<file path="src/rtl/iobuf_halfduplex_ctrl_pkg.sv">
// Package iobuf_hd_pkg: shared definitions for the half-duplex pad-bus controller.
//   hd_state_t : 2-bit controller state encoding (LISTEN, TURN_TX, DRIVE, TURN_RX)
//   cnt_width  : width of a counter that must hold the values 0..max_count
package iobuf_hd_pkg;

   typedef enum logic [1:0] {
      LISTEN  = 2'd0,
      TURN_TX = 2'd1,
      DRIVE   = 2'd2,
      TURN_RX = 2'd3
   } hd_state_t;

   function automatic int cnt_width(input int max_count);
      return (max_count < 2) ? 1 : $clog2(max_count + 1);
   endfunction

endpackage

</file>
<file path="src/rtl/iobuf_halfduplex_ctrl_if.sv">
// Interface iobuf_halfduplex_ctrl_if: the TX handshake, RX delivery and IOBUF pad
// signals of one half-duplex controller.
//   TX_DATA/TX_VALID/TX_READY : word source handshake
//   RX_DATA/RX_VALID          : sampled words, one-cycle valid pulse
//   SAMPLE_EN                 : peer strobe qualifying sampling while listening
//   FORCE_HIZ                 : global tri-state override
//   PAD_I/PAD_T/PAD_O         : IOBUF I, T (1 = high-Z) and O
// modport slave  : the controller side
// modport master : the user / pad side
interface iobuf_halfduplex_ctrl_if #(
   parameter int W = 8
);
   logic [W-1:0] TX_DATA;
   logic         TX_VALID;
   logic         TX_READY;
   logic [W-1:0] RX_DATA;
   logic         RX_VALID;
   logic         SAMPLE_EN;
   logic         FORCE_HIZ;
   logic [W-1:0] PAD_I;
   logic         PAD_T;
   logic [W-1:0] PAD_O;

   modport slave (
      input  TX_DATA, TX_VALID, SAMPLE_EN, FORCE_HIZ, PAD_O,
      output TX_READY, RX_DATA, RX_VALID, PAD_I, PAD_T
   );

   modport master (
      output TX_DATA, TX_VALID, SAMPLE_EN, FORCE_HIZ, PAD_O,
      input  TX_READY, RX_DATA, RX_VALID, PAD_I, PAD_T
   );
endinterface

</file>
<file path="src/rtl/iobuf_halfduplex_ctrl_rx_stage.sv">
// Module iobuf_hd_rx_stage: captures PAD_O into RX_DATA when a sample is requested.
// Build option: IOBUF_RXREG2_EN defined inserts a second register stage (latency 2);
// undefined gives a single stage (latency 1).
//   clk      in  clock
//   srst     in  synchronous active-high reset, clears every stage
//   sample   in  take PAD_O this cycle
//   pad_o    in  W-bit bus value
//   rx_data  out last delivered word (holds between samples)
//   rx_valid out one-cycle pulse per delivered word
module iobuf_hd_rx_stage #(
   parameter int W = 8
) (
   input  logic         clk,
   input  logic         srst,
   input  logic         sample,
   input  logic [W-1:0] pad_o,
   output logic [W-1:0] rx_data,
   output logic         rx_valid
);

   logic         load;
   logic [W-1:0] load_data;
   logic [W-1:0] rx_data_reg;
   logic         rx_valid_reg;

`ifdef IOBUF_RXREG2_EN
   logic [W-1:0] s1_data_reg;
   logic         s1_valid_reg;

   // First stage runs regardless of controller state so a sample taken on
   // the last LISTEN cycle still reaches the output.
   always_ff @(posedge clk) begin
      if (srst) begin
         s1_data_reg  <= '0;
         s1_valid_reg <= 1'b0;
      end else begin
         s1_valid_reg <= sample;
         if (sample) begin
            s1_data_reg <= pad_o;
         end
      end
   end

   assign load      = s1_valid_reg;
   assign load_data = s1_data_reg;
`else
   assign load      = sample;
   assign load_data = pad_o;
`endif

   genvar gi;
   generate
      for (gi = 0; gi < W; gi++) begin : g_rx_bit
         always_ff @(posedge clk) begin
            if (srst) begin
               rx_data_reg[gi] <= 1'b0;
            end else if (load) begin
               rx_data_reg[gi] <= load_data[gi];
            end
         end
      end
   endgenerate

   always_ff @(posedge clk) begin
      if (srst) begin
         rx_valid_reg <= 1'b0;
      end else begin
         rx_valid_reg <= load;
      end
   end

   assign rx_data  = rx_data_reg;
   assign rx_valid = rx_valid_reg;

endmodule

</file>
<file path="src/rtl/iobuf_halfduplex_ctrl.sv">
// Module iobuf_halfduplex_ctrl: half-duplex controller for a shared W-bit tri-state
// pad bus built from per-bit IOBUF cells. Listens (samples PAD_O on SAMPLE_EN),
// turns the bus around with TURN_CYCLES dead cycles, drives up to MAX_BURST TX
// beats, then turns back.
// Build option: IOBUF_RXREG2_EN adds a second RX register stage (RX latency 2).
//   C    in  clock, rising edge
//   R    in  synchronous active-high reset
//   bus  slave modport of iobuf_halfduplex_ctrl_if (TX handshake, RX, pads)
module iobuf_halfduplex_ctrl
   import iobuf_hd_pkg::*;
#(
   parameter int W           = 8,
   parameter int TURN_CYCLES = 2,
   parameter int MAX_BURST   = 16
) (
   input  logic                    C,
   input  logic                    R,
   iobuf_halfduplex_ctrl_if.slave  bus
);

   localparam int TW = cnt_width(TURN_CYCLES);
   localparam int BW = cnt_width(MAX_BURST);
   localparam logic [TW-1:0] TURN_LAST  = TW'(TURN_CYCLES - 1);
   localparam logic [BW-1:0] BURST_LAST = BW'(MAX_BURST - 1);

   hd_state_t     state_reg,     state_next;
   logic [TW-1:0] turn_cnt_reg,  turn_cnt_next;
   logic [BW-1:0] burst_cnt_reg, burst_cnt_next;
   logic          pad_t_reg;
   logic [W-1:0]  pad_i_reg;

   logic in_drive;
   logic accept;
   logic turn_done;
   logic sample;

   assign in_drive  = (state_reg == DRIVE);
   assign accept    = in_drive & ~bus.FORCE_HIZ & bus.TX_VALID;
   assign turn_done = (turn_cnt_reg == TURN_LAST);
   assign sample    = (state_reg == LISTEN) & bus.SAMPLE_EN;

   // FORCE_HIZ in DRIVE freezes everything: no beat, no exit, counters hold.
   always_comb begin
      state_next     = state_reg;
      turn_cnt_next  = turn_cnt_reg;
      burst_cnt_next = burst_cnt_reg;
      case (state_reg)
         LISTEN: begin
            if (bus.TX_VALID) begin
               state_next    = TURN_TX;
               turn_cnt_next = '0;
            end
         end
         TURN_TX: begin
            if (turn_done) begin
               state_next     = DRIVE;
               turn_cnt_next  = '0;
               burst_cnt_next = '0;
            end else begin
               turn_cnt_next = turn_cnt_reg + 1'b1;
            end
         end
         DRIVE: begin
            if (!bus.FORCE_HIZ) begin
               if (!bus.TX_VALID) begin
                  state_next    = TURN_RX;
                  turn_cnt_next = '0;
               end else begin
                  burst_cnt_next = burst_cnt_reg + 1'b1;
                  if (burst_cnt_reg == BURST_LAST) begin
                     state_next    = TURN_RX;
                     turn_cnt_next = '0;
                  end
               end
            end
         end
         TURN_RX: begin
            if (turn_done) begin
               state_next    = LISTEN;
               turn_cnt_next = '0;
            end else begin
               turn_cnt_next = turn_cnt_reg + 1'b1;
            end
         end
         default: begin
            state_next    = LISTEN;
            turn_cnt_next = '0;
         end
      endcase
   end

   always_ff @(posedge C) begin
      if (R) begin
         state_reg     <= LISTEN;
         turn_cnt_reg  <= '0;
         burst_cnt_reg <= '0;
      end else begin
         state_reg     <= state_next;
         turn_cnt_reg  <= turn_cnt_next;
         burst_cnt_reg <= burst_cnt_next;
      end
   end

   // Pad enable is a flop mirroring "next state is DRIVE" so PAD_T has no
   // decode logic between the state register and the IOBUF T pin.
   always_ff @(posedge C) begin
      if (R) begin
         pad_t_reg <= 1'b1;
         pad_i_reg <= '0;
      end else begin
         pad_t_reg <= (state_next != DRIVE);
         if (accept) begin
            pad_i_reg <= bus.TX_DATA;
         end
      end
   end

   iobuf_hd_rx_stage #(
      .W (W)
   ) u_rx_stage (
      .clk      (C),
      .srst     (R),
      .sample   (sample),
      .pad_o    (bus.PAD_O),
      .rx_data  (bus.RX_DATA),
      .rx_valid (bus.RX_VALID)
   );

   // FORCE_HIZ acts combinationally on the pad, like a global tri-state.
   assign bus.PAD_T    = pad_t_reg | bus.FORCE_HIZ;
   assign bus.PAD_I    = pad_i_reg;
   assign bus.TX_READY = in_drive & ~bus.FORCE_HIZ;

endmodule
</file>
<file path="src/flat_wrapper.sv">
// flat-port wrapper written by rule: the top's interface ports become plain ports
module iobuf_halfduplex_ctrl_flat import iobuf_hd_pkg::*;
#(
   parameter int W           = 8,
   parameter int TURN_CYCLES = 2,
   parameter int MAX_BURST   = 16
)
  (C, R, bus_TX_DATA, bus_TX_VALID, bus_SAMPLE_EN, bus_FORCE_HIZ, bus_PAD_O, bus_TX_READY, bus_RX_DATA, bus_RX_VALID, bus_PAD_I, bus_PAD_T);
  iobuf_halfduplex_ctrl_if #(.W(W)) bus_i ();
  input  logic C;
  input  logic R;
  input wire logic [$bits(bus_i.TX_DATA)-1:0] bus_TX_DATA;
  input wire logic [$bits(bus_i.TX_VALID)-1:0] bus_TX_VALID;
  input wire logic [$bits(bus_i.SAMPLE_EN)-1:0] bus_SAMPLE_EN;
  input wire logic [$bits(bus_i.FORCE_HIZ)-1:0] bus_FORCE_HIZ;
  input wire logic [$bits(bus_i.PAD_O)-1:0] bus_PAD_O;
  output wire logic [$bits(bus_i.TX_READY)-1:0] bus_TX_READY;
  output wire logic [$bits(bus_i.RX_DATA)-1:0] bus_RX_DATA;
  output wire logic [$bits(bus_i.RX_VALID)-1:0] bus_RX_VALID;
  output wire logic [$bits(bus_i.PAD_I)-1:0] bus_PAD_I;
  output wire logic [$bits(bus_i.PAD_T)-1:0] bus_PAD_T;
  assign bus_i.TX_DATA = bus_TX_DATA;
  assign bus_i.TX_VALID = bus_TX_VALID;
  assign bus_i.SAMPLE_EN = bus_SAMPLE_EN;
  assign bus_i.FORCE_HIZ = bus_FORCE_HIZ;
  assign bus_i.PAD_O = bus_PAD_O;
  assign bus_TX_READY = bus_i.TX_READY;
  assign bus_RX_DATA = bus_i.RX_DATA;
  assign bus_RX_VALID = bus_i.RX_VALID;
  assign bus_PAD_I = bus_i.PAD_I;
  assign bus_PAD_T = bus_i.PAD_T;
  iobuf_halfduplex_ctrl #(.W(W), .TURN_CYCLES(TURN_CYCLES), .MAX_BURST(MAX_BURST)) u_core (.C(C), .R(R), .bus(bus_i));
endmodule
</file>
<file path="config.mk">
export PLATFORM = asap7
export DESIGN_NAME = iobuf_halfduplex_ctrl_flat
export DESIGN_NICKNAME = d
export VERILOG_FILES = /design/src/rtl/iobuf_halfduplex_ctrl_pkg.sv /design/src/rtl/iobuf_halfduplex_ctrl_if.sv /design/src/rtl/iobuf_halfduplex_ctrl_rx_stage.sv /design/src/rtl/iobuf_halfduplex_ctrl.sv /design/src/flat_wrapper.sv
export SDC_FILE = /design/constraint.sdc
export NUM_CORES = 1
export LEC_CHECK = 0
export ABC_CLOCK_PERIOD_IN_PS = 355
export BUFFER_PORTS_ARGS = -buffer_cell BUFx2_ASAP7_75t_R
export CORE_ASPECT_RATIO = 1.25
export CORE_MARGIN = 2.5
export CORE_UTILIZATION = 41
export CORNER = BC
export CTS_CLUSTER_SIZE = 14
export DETAILED_ROUTE_END_ITERATION = 16
export HOLD_SLACK_MARGIN = 10.0
export MAX_ROUTING_LAYER = M5
export PLACE_DENSITY = 0.64
export SYNTH_ARGS = -nofsm -noshare
export SYNTH_HDL_FRONTEND = slang
export SYNTH_SLANG_ARGS = --single-unit
export TNS_END_PERCENT = 10
</file>
<file path="constraint.sdc">
# times in ps, capacitances in fF
create_clock -name C -period 355 [get_ports C]
set_input_delay 71 -clock C [delete_from_list [all_inputs] [get_ports C]]
set_output_delay 71 -clock C [all_outputs]
set_load 10 [all_outputs]
</file>
==> out/results.ini, run 1 <==
[critical_path]
startpoint_type = flip-flop
worstPathCellList = NOR2x1 > AND2x2 > BUFx2
critical_path.slowest_cell = DFFHQNx1
crit_path_max_incr_delay_ps = 52
endpoint_kind = primary output
cp_max_fo = 4
worstPathArrival_ps = 151
crit_required_ps = 284
crit_type = flip-flop to primary output

[floorplan]
fp.coreArea_um2 = 37.9
ioPinCount = 40
die_w_um = 10.7
start_util = 0.440
row_count = 25
dieArea_um2 = 130
die_h_um = 12.1

[sta]
drv_slew = 0
hold_viol_final = 0
max_freq_ghz = 4.51
period_share = 0.624
fin_tns_setup_ps = 0
min_period_ps = 222
tightest_slew_ps = 105
fin_worst_skew_ps = 3.28
rsz0062_at_grt = no
relSlewSlack = 0.671
finalSetupViolCount = 0

[synth]
synth.largest_area_cell = DFFHQNx1
syn_inst = 128
synth_top_area_frac = 0.472
synth_cell_types = 23
yosys_warnings = 1
syn_nets = 149
ys_top_cells_by_area = DFFHQNx1 (47%), OA211x2 (13%), NAND2x1 (8.9%)
synth_seq_cells = 27
ys_seq_area_frac = 0.472
syn_area_um2 = 16.7
syn_area_per_cell_um2 = 0.130

[clock_tree]
cts_made_buffers = 3
postCtsHoldBufs = 0
cts_root_buf = BUFx2
cts_tree = built
post_cts_resized = 0
postCtsSetupRepairBufs = 0
clockBufferDepth = 2
clock_latency_ps = 38
cts.clk_slew.worst_paths_ps = 33
h-tree-depth = 1
cts_sinks = 27

[detailed_routing]
drc_errors = 0
first_iter_violations = 53
routed_via_density = 5.37
wirelength_um = 350
avgRoutedWirePerCell_um = 1.62
ant_nets = 0
vias = 1159
first_pass_iters = 2

[hold_path]
hp-class = flip-flop to flip-flop

[power_and_ir_drop]
power.leakage_nw = 12.9
peakVddDrop_mv = 5.15
power.density_nw_per_um2 = 11200

[grt]
grt_pass1_vias = 1115
grtUsageTotal = 0.0421
grt_pass1_wl_um = 545
grt_max_degree = 21
grt_overflow = 0

[layout]
post-route-util = 0.553
n_antenna_cell = 0
drive_above_1_share = 0.488
synthToLayoutAreaGrowth_pct = 25.7
final_nets = 188

[status]
outcome = completed

[place]
dpl.hpwl_um = 290
gp_congestion = 0.488
port_buffers = 39

[flow_run]
drv_cap = 0

==> worst paths after layout <==
path / depth (start not counted) / end / start / slack (ps)
setup / recovery: 3 / bus_TX_READY / u_core.state_reg[1]$_SDFF_PP0_ / 133
hold / removal: 1 / u_core.turn_cnt_reg[1]$_SDFFE_PP0P_ / u_core.turn_cnt_reg[1]$_SDFFE_PP0P_ / 39
setup reg to reg: 5 / u_core.burst_cnt_reg[3]$_SDFFE_PP0P_ / u_core.state_reg[0]$_SDFF_PP0_ / 166
hold reg to reg: 1 / u_core.turn_cnt_reg[1]$_SDFFE_PP0P_ / u_core.turn_cnt_reg[1]$_SDFFE_PP0P_ / 39
==> cell families after synthesis <==
family          count (synthesis)  share of synthesized area
simple gates                   42                      0.228
buf+inv                        30                     0.0962
compound gates                 28                      0.193
flops                          27                      0.472
xor+xnor                        1                    0.00962
==> cells in the mapped netlist <==
master	number
DFFHQNx1	27
INVx1	23
OA211x2	19
NAND2x1	17
OR2x2	7
AND2x2	4
OR3x1	4
AND3x1	3
AO21x1	3
NOR2x1	3
OAI21x1	3
BUFx2	2
BUFx3	2
OR4x2	2
AOI211x1	1
AOI21x1	1
BUFx6f	1
INVx2	1
INVx3	1
OA21x2	1
OR2x4	1
OR3x4	1
XOR2x2	1
==> worst max-delay path: cells and delay by family, from the launching register on <==
family                 cells  cell delay [ps]
buffers and inverters      1               24
flip-flops                 1               52
AND/OR/NAND/NOR            2               34
==> metrics by stage <==
stage / instances / setup slack [ps] / instance area [um^2] / hold WS (ps) / power (mW)
6_report: 216 / 133 / 21.0 / 38.6 / 0.234
5_1_grt: 216 / 127 / 21.0 / 41.0 / 0.241
4_1_cts: 216 / 133 / 21.0 / 38.9 / 0.236
3_5_place_dp: 212 / 135 / 20.5 / 37.2 / 0.174
3_3_place_gp: 212 / 137 / 20.5 / 36.4 / 0.173
2_1_floorplan: 128 / 168 / 16.7 / 35.2 / 0.163
==> power breakdown <==
group / leakage (nW) / internal [mW] / switching, mW / total, mW
Combinational: 8.22 / 0.0170 / 0.0274 / 0.0444
Sequential: 4.37 / 0.121 / 0.00390 / 0.125
Clock: 0.359 / 0.0308 / 0.0346 / 0.0654
Total: 12.9 / 0.169 / 0.0658 / 0.234
==> layer usage <==
metal | routed length [um] | up-vias | track usage
M1 | - | 489 | -
M2 | 134 | 594 | 0.0638
M3 | 157 | 50 | 0.0635
M4 | 28 | 26 | 0.0151
M5 | 30 | 0 | 0.0157
M6 | 0 | 0 | -
M7 | 0 | - | -
==> final cells by class <==
class	count	area, um^2
Timing Repair Buffer	39	2.84
Inverter	25	1.14
Fill cell	230	17.0
Clock buffer	4	0.452
Tap cell	50	1.46
Multi-Input combinational cell	71	7.19
Sequential cell	27	7.87
==> placed cells by master (no fill, tap or decap), drive strengths merged <==
| cell type | synthesis | layout |
|---|---|---|
| XOR2 | 1 | 1 |
| OA21 | 1 | 1 |
| NAND2 | 17 | 17 |
| DFFHQN | 27 | 27 |
| OA211 | 19 | 19 |
| INV | 25 | 25 |
| OR2 | 8 | 8 |
| AND2 | 4 | 4 |
| AOI21 | 1 | 1 |
| BUF | 5 | 43 |
| AO21 | 3 | 3 |
| AND3 | 3 | 3 |
| AOI211 | 1 | 1 |
| OAI21 | 3 | 3 |
| OR4 | 2 | 2 |
| NOR2 | 3 | 3 |
| OR3 | 5 | 5 |
(Power assumes the default switching activity.)
==> inputs of run 2 (changes only) <==
Settings changed: ABC_CLOCK_PERIOD_IN_PS 355 to 196, PLACE_DENSITY 0.64 to 0.66.
Clock period 355 ps to 196 ps, I/O delays scaled along.
==> run 2 against run 1 <==
Compared with the run above: sequential share of layout area decreased by 0.31 points; non-clock buffer count increased by 2; combinational power increased by 82%; clock-buffer cell count did not move; clock skew increased by 0.14 ps.
==> out/results.ini, run 2 (synthesis gave the netlist of run 1 again) <==
[clock_tree]
postCtsHoldBufs = 0  ; unchanged
post_cts_resized = 0  ; unchanged
cts_root_buf = BUFx2
cts_sinks = 27  ; unchanged
clock_latency_ps = 38  ; about the same
cts_made_buffers = 3  ; unchanged
postCtsSetupRepairBufs = 0  ; unchanged
h-tree-depth = 1  ; unchanged
clockBufferDepth = 2  ; unchanged
cts_tree = built
cts.clk_slew.worst_paths_ps = 33  ; about the same

[critical_path]
reg2reg_from = u_core.state_reg[0]$_SDFF_PP0_
cp-endpoint = bus_TX_READY
crit_required_ps = 157  ; -127 ps
cp_max_fo = 4  ; unchanged
reg2reg_depth = 5  ; unchanged
worstPathArrival_ps = 151  ; about the same
r2r_setup_slack_ps = 20  ; -146 ps
critPathLaunch = u_core.state_reg[1]$_SDFF_PP0_
worstReg2RegEnd = u_core.burst_cnt_reg[3]$_SDFFE_PP0P_
crit_type = flip-flop to primary output
startpoint_type = flip-flop
endpoint_kind = primary output

[status]
outcome = completed

[power_and_ir_drop]
peakVddDrop_mv = 9.17  ; +78%
power.leakage_nw = 13.2  ; +1.8%
power.density_nw_per_um2 = 20100  ; +80%

[sta]
fin_worst_skew_ps = 3.41  ; +0.136 ps
relSlewSlack = 0.753  ; +0.0819
rsz0062_at_grt = no
min_period_ps = 190
worst_hold_slack_ps = 11.8  ; -26.7 ps
period_share = 0.968
max_freq_ghz = 5.27
hold_viol_final = 0  ; unchanged
tightest_slew_ps = 78.9  ; -26.2 ps
fin_tns_setup_ps = 0  ; unchanged
drv_slew = 0  ; unchanged
finalSetupViolCount = 0  ; unchanged

[layout]
fill_cells = 215  ; -6.5%
stdcell_area_um2 = 21.1  ; +0.83%
drive_above_1_share = 0.494  ; +0.00610
final_nets = 190  ; +1.1%
n_antenna_cell = 0  ; unchanged
layout_commonest_cell = BUFx2
final_cell_mix = BUFx2 (42), DFFHQNx1 (27), INVx1 (23)
instances_no_fill = 218  ; +0.93%
synthToLayoutAreaGrowth_pct = 26.8

[place]
dpl.hpwl_um = 293  ; +0.79%
gp_congestion = 0.509  ; +4.3%
place_inst = 214  ; +0.94%
port_buffers = 39  ; unchanged
dpl-instance-area_um2 = 20.7  ; +0.85%

[grt]
grtUsageTotal = 0.0423  ; +0.000150
grt_max_degree = 21  ; unchanged
grt_pass1_wl_um = 543  ; -0.37%
grt_overflow = 0  ; unchanged
grt_pass1_vias = 1133  ; +1.6%

[detailed_routing]
routed_via_density = 5.30  ; -1.2%
ant_nets = 0  ; unchanged
wirelength_um = 355  ; +1.4%
first_iter_violations = 49  ; -7.5%
drc_errors = 0  ; unchanged
avgRoutedWirePerCell_um = 1.63  ; +0.50%
first_pass_iters = 2  ; unchanged
vias = 1156  ; -0.26%

[floorplan]
ioPinCount = 40  ; unchanged
die_w_um = 10.7  ; unchanged
start_util = 0.440  ; unchanged
row_count = 25  ; unchanged
fp.coreArea_um2 = 37.9  ; unchanged
die_h_um = 12.1  ; unchanged
dieArea_um2 = 130  ; unchanged

[flow_run]
drv_cap = 0  ; unchanged

[hold_path]
hp-class = input port to flip-flop

[run 2: worst min path at each step]
stage | end | startpoint | depth (start not counted)
6_report | u_core.turn_cnt_reg[1]$_SDFFE_PP0P_ | R | 2
5_1_grt | u_core.turn_cnt_reg[0]$_SDFFE_PP0P_ | R | 2
4_1_cts | u_core.turn_cnt_reg[1]$_SDFFE_PP0P_ | R | 2
3_5_place_dp | u_core.turn_cnt_reg[1]$_SDFFE_PP0P_ | u_core.turn_cnt_reg[1]$_SDFFE_PP0P_ | 1
3_3_place_gp | u_core.turn_cnt_reg[1]$_SDFFE_PP0P_ | u_core.turn_cnt_reg[1]$_SDFFE_PP0P_ | 1
2_1_floorplan | u_core.turn_cnt_reg[1]$_SDFFE_PP0P_ | R | 1
[run 2: power breakdown]
group	total, mW	internal, mW	switching [mW]
Clock	0.119	0.0559	0.0632
Sequential	0.226	0.219	0.00712
Combinational	0.0807	0.0312	0.0495
Total	0.425	0.306	0.120
[run 2: cell type report]
class	count	area, um^2	area share
flip-flops and latches	27	7.87	0.373
well taps	50	1.46	0.0690
repair buffers	41	3.02	0.143
multi-input cells	71	7.19	0.340
inverters	25	1.14	0.0538
clock buffers	4	0.452	0.0214
[run 2: worst max-delay path, cell delays in order (launching register included)]
cell      delay, ps
DFFHQNx1         52
NOR2x1           17
AND2x2           17
BUFx2            24
[run 2: per-stage QoR]
stage	utilization	setup WS (ps)	power [mW]
2_1_floorplan	-	30.9	0.295
5_1_grt	0.557	1.33	0.437
6_report	0.557	6.19	0.425
3_3_place_gp	0.545	20.0	0.315
3_5_place_dp	0.545	17.3	0.315
4_1_cts	0.557	4.71	0.428
[run 2: routing by layer]
| metal | routed length (um) | global-route usage | up-vias |
|---|---|---|---|
| M7 | 0 | - | - |
| M6 | 0 | - | 0 |
| M5 | 33 | 0.0190 | 0 |
| M2 | 117 | 0.0573 | 574 |
| M4 | 36 | 0.0173 | 29 |
| M3 | 167 | 0.0653 | 60 |
| M1 | - | - | 493 |
==> inputs of run 3 (changes only) <==
Settings changed: CELL_PAD_IN_SITES_DETAIL_PLACEMENT set to 1, CELL_PAD_IN_SITES_GLOBAL_PLACEMENT set to 1, CORE_UTILIZATION 41 to 35, PLACE_DENSITY 0.66 to 0.72, SETUP_SLACK_MARGIN set to 30.0.
==> run 3 against run 2 <==
Compared with the run above: sequential power about the same; routed wire length is 9.3% higher; setup slack gained 17 ps; cell area is 6.9% higher; power rose by 9.6%; register-to-register slack better by 3 ps; clock-buffer cell count unchanged; clock power increased by 30%; critical path depth up 3; worst hold slack got worse by 1.5 ps; first-iteration DRC count decreased by 71%; clock skew shrank 0.099 ps; largest cell class unchanged.
==> out/results.ini, run 3 (synthesis gave the netlist of run 1 again) <==
[status]
outcome = completed

[clock_tree]
clock_latency_ps = 38  ; about the same
cts_sinks = 27  ; unchanged
cts_tree = built
postCtsHoldBufs = 0  ; unchanged
clockBufferDepth = 2  ; unchanged
cts.clk_slew.worst_paths_ps = 34  ; about the same
cts_made_buffers = 3  ; unchanged
cts_root_buf = BUFx2
h-tree-depth = 1  ; unchanged

[layout]
layout_commonest_cell = BUFx2
synthToLayoutAreaGrowth_pct = 35.5
final_cell_mix = BUFx2 (41), DFFHQNx1 (26), INVx1 (22)
n_antenna_cell = 0  ; unchanged
final_nets = 199  ; +4.7%
drive_above_1_share = 0.531  ; +0.0370
fill_cells = 326  ; +52%
stdcell_area_um2 = 22.6  ; +6.9%

[power_and_ir_drop]
peakVddDrop_mv = 5.13  ; -44%
internal_power_mw = 0.342  ; +12%
power.leakage_nw = 15.3  ; +16%
pwr-share-comb = 0.183  ; -0.007
sequentialPowerShare = 0.484  ; -0.046
switching_share = 0.266  ; -0.0158
clock_power_share = 0.333  ; +0.053
p_switching_mw = 0.124  ; +3.5%
power.density_nw_per_um2 = 20700  ; +2.5%

[place]
gp_congestion = 0.525  ; +3.2%
dpl-instance-area_um2 = 21.0  ; +1.7%
dp_slack_ps = 21.3  ; +3.94 ps
dpl.hpwl_um = 320  ; +9.3%
port_buffers = 39  ; unchanged

[floorplan]
die_h_um = 12.7  ; +4.8%
row_count = 27  ; +8.0%
start_util = 0.375  ; -0.0650
fp.coreArea_um2 = 44.5  ; +17%
dieArea_um2 = 142  ; +9.4%
ioPinCount = 40  ; unchanged
die_w_um = 11.2  ; +4.4%

[sta]
relSlewSlack = 0.753  ; about the same
worst_hold_slack_ps = 10.3  ; -1.52 ps
drv_slew = 0  ; unchanged
rsz0062_at_grt = yes
worst_slack_ps = 23.0  ; +16.8 ps
max_freq_ghz = 5.78  ; +9.7%
min_period_ps = 173  ; -16.8 ps
tightest_slew_ps = 79.0  ; +0.109 ps
period_share = 0.883  ; -0.0858
hold_viol_final = 0  ; unchanged
fin_tns_setup_ps = 0  ; unchanged
fin_worst_skew_ps = 3.31  ; -0.0989 ps
finalSetupViolCount = 0  ; unchanged

[critical_path]
reg2reg_depth = 6  ; +1
reg2reg_from = u_core.state_reg[1]$_SDFF_PP0_
endpoint_kind = flip-flop
r2r_setup_slack_ps = 23  ; +3 ps
startpoint_type = flip-flop
worst-path-buf-inv = 2  ; +1
worstSetupPathDepth = 6  ; +3
worstPathArrival_ps = 204  ; +54 ps
cp_max_fo = 5  ; +1
worstPathCellList = BUFx3 > INVx3 > OR4x2 > AO21x1 > XOR2x2 > AND2x2
crit_path_max_incr_delay_ps = 47  ; -6 ps
crit_type = flip-flop to flip-flop
worstReg2RegEnd = u_core.burst_cnt_reg[3]$_SDFFE_PP0P_
critical_path.slowest_cell = DFFHQNx1
crit_required_ps = 227  ; +71 ps
path_delay_family = simple AND/OR/NAND/NOR gates

[hold_path]
worst_hold_startpoint = R
hold_path_end = u_core.turn_cnt_reg[1]$_SDFFE_PP0P_
hp-class = input port to flip-flop
hold_path_depth = 2  ; unchanged

[detailed_routing]
ant_nets = 0  ; unchanged
drc_errors = 0  ; unchanged
wirelength_um = 388  ; +9.3%
routed_via_density = 5.20  ; -2.0%
avgRoutedWirePerCell_um = 1.68  ; +3.1%
vias = 1201  ; +3.9%
first_pass_iters = 2  ; unchanged
first_iter_violations = 14  ; -71%

[grt]
grt_overflow = 0  ; unchanged
grt_pass1_wl_um = 597  ; +9.9%
grtUsageTotal = 0.0424  ; +0.000104
grt_pass1_vias = 1260  ; +11%
grt_max_degree = 21  ; unchanged

[flow_run]
drv_cap = 0  ; unchanged

==> run 3: changes by cell type in the layout (fill, tap and decap cells not counted), sizes merged <==
cell	delta
BUF	+9
==> run 3: per-stage QoR <==
step	std cells	total power, mW	utilization
2_1_floorplan	128	0.295	-
5_1_grt	231	0.477	0.508
3_5_place_dp	220	0.316	0.473
3_3_place_gp	220	0.315	0.473
6_report	231	0.466	0.508
4_1_cts	229	0.469	0.502
==> run 3: final cells by class <==
class	instances	area, um^2	area share
Inverter	25	1.17	0.0516
Sequential cell	27	7.89	0.349
Tap cell	54	1.57	0.0697
Timing Repair Buffer	50	4.05	0.179
Clock buffer	4	0.656	0.0291
Multi-Input combinational cell	71	7.25	0.321
==> run 3: worst register-to-register path: cells and delay by family, from the launching register on <==
kind,cells,stage delay (ps)
XOR/XNOR,1,25
buffers and inverters,2,24
flip-flops,1,47
AND/OR/NAND/NOR,2,50
AO/OA/AOI/OAI,1,21
==> run 3: how the worst max path moves through the flow <==
| stage | start | to | slack (ps) |
|---|---|---|---|
| 4_1_cts | u_core.state_reg[1]$_SDFF_PP0_ | u_core.burst_cnt_reg[3]$_SDFFE_PP0P_ | 23 |
| 3_3_place_gp | bus_TX_VALID | u_core.burst_cnt_reg[2]$_SDFFE_PP0P_ | 24 |
| 6_report | u_core.state_reg[1]$_SDFF_PP0_ | u_core.burst_cnt_reg[3]$_SDFFE_PP0P_ | 23 |
| 2_1_floorplan | u_core.state_reg[0]$_SDFF_PP0_ | u_core.burst_cnt_reg[3]$_SDFFE_PP0P_ | 31 |
| 3_5_place_dp | bus_TX_VALID | u_core.burst_cnt_reg[2]$_SDFFE_PP0P_ | 21 |
| 5_1_grt | u_core.state_reg[1]$_SDFF_PP0_ | bus_TX_READY | 19 |
==> run 3: power groups by stage <==
stage          sequential (mW)  combinational (mW)  clock (mW)
2_1_floorplan            0.233              0.0617           0
3_3_place_gp             0.234              0.0819           0
3_5_place_dp             0.234              0.0824           0
4_1_cts                  0.226              0.0853       0.158
5_1_grt                  0.227              0.0889       0.161
6_report                 0.226              0.0854       0.155
==> run 3: timing repair <==
action / 4_1_cts / 5_1_grt
resized for setup: 6 / 2
endpoints found under the setup margin: 11 / 20
pin swaps: 7 / 2
hold endpoints to repair: 0 / 0
setup buffers: 5 / 2
==> run 3: per-layer routing <==
layer	track usage	wire length, um	vias up
M1	-	-	511
M2	0.0608	143	617
M3	0.0656	178	48
M4	0.0139	30	25
M5	0.0187	35	0
M6	-	0	0
M7	-	0	-
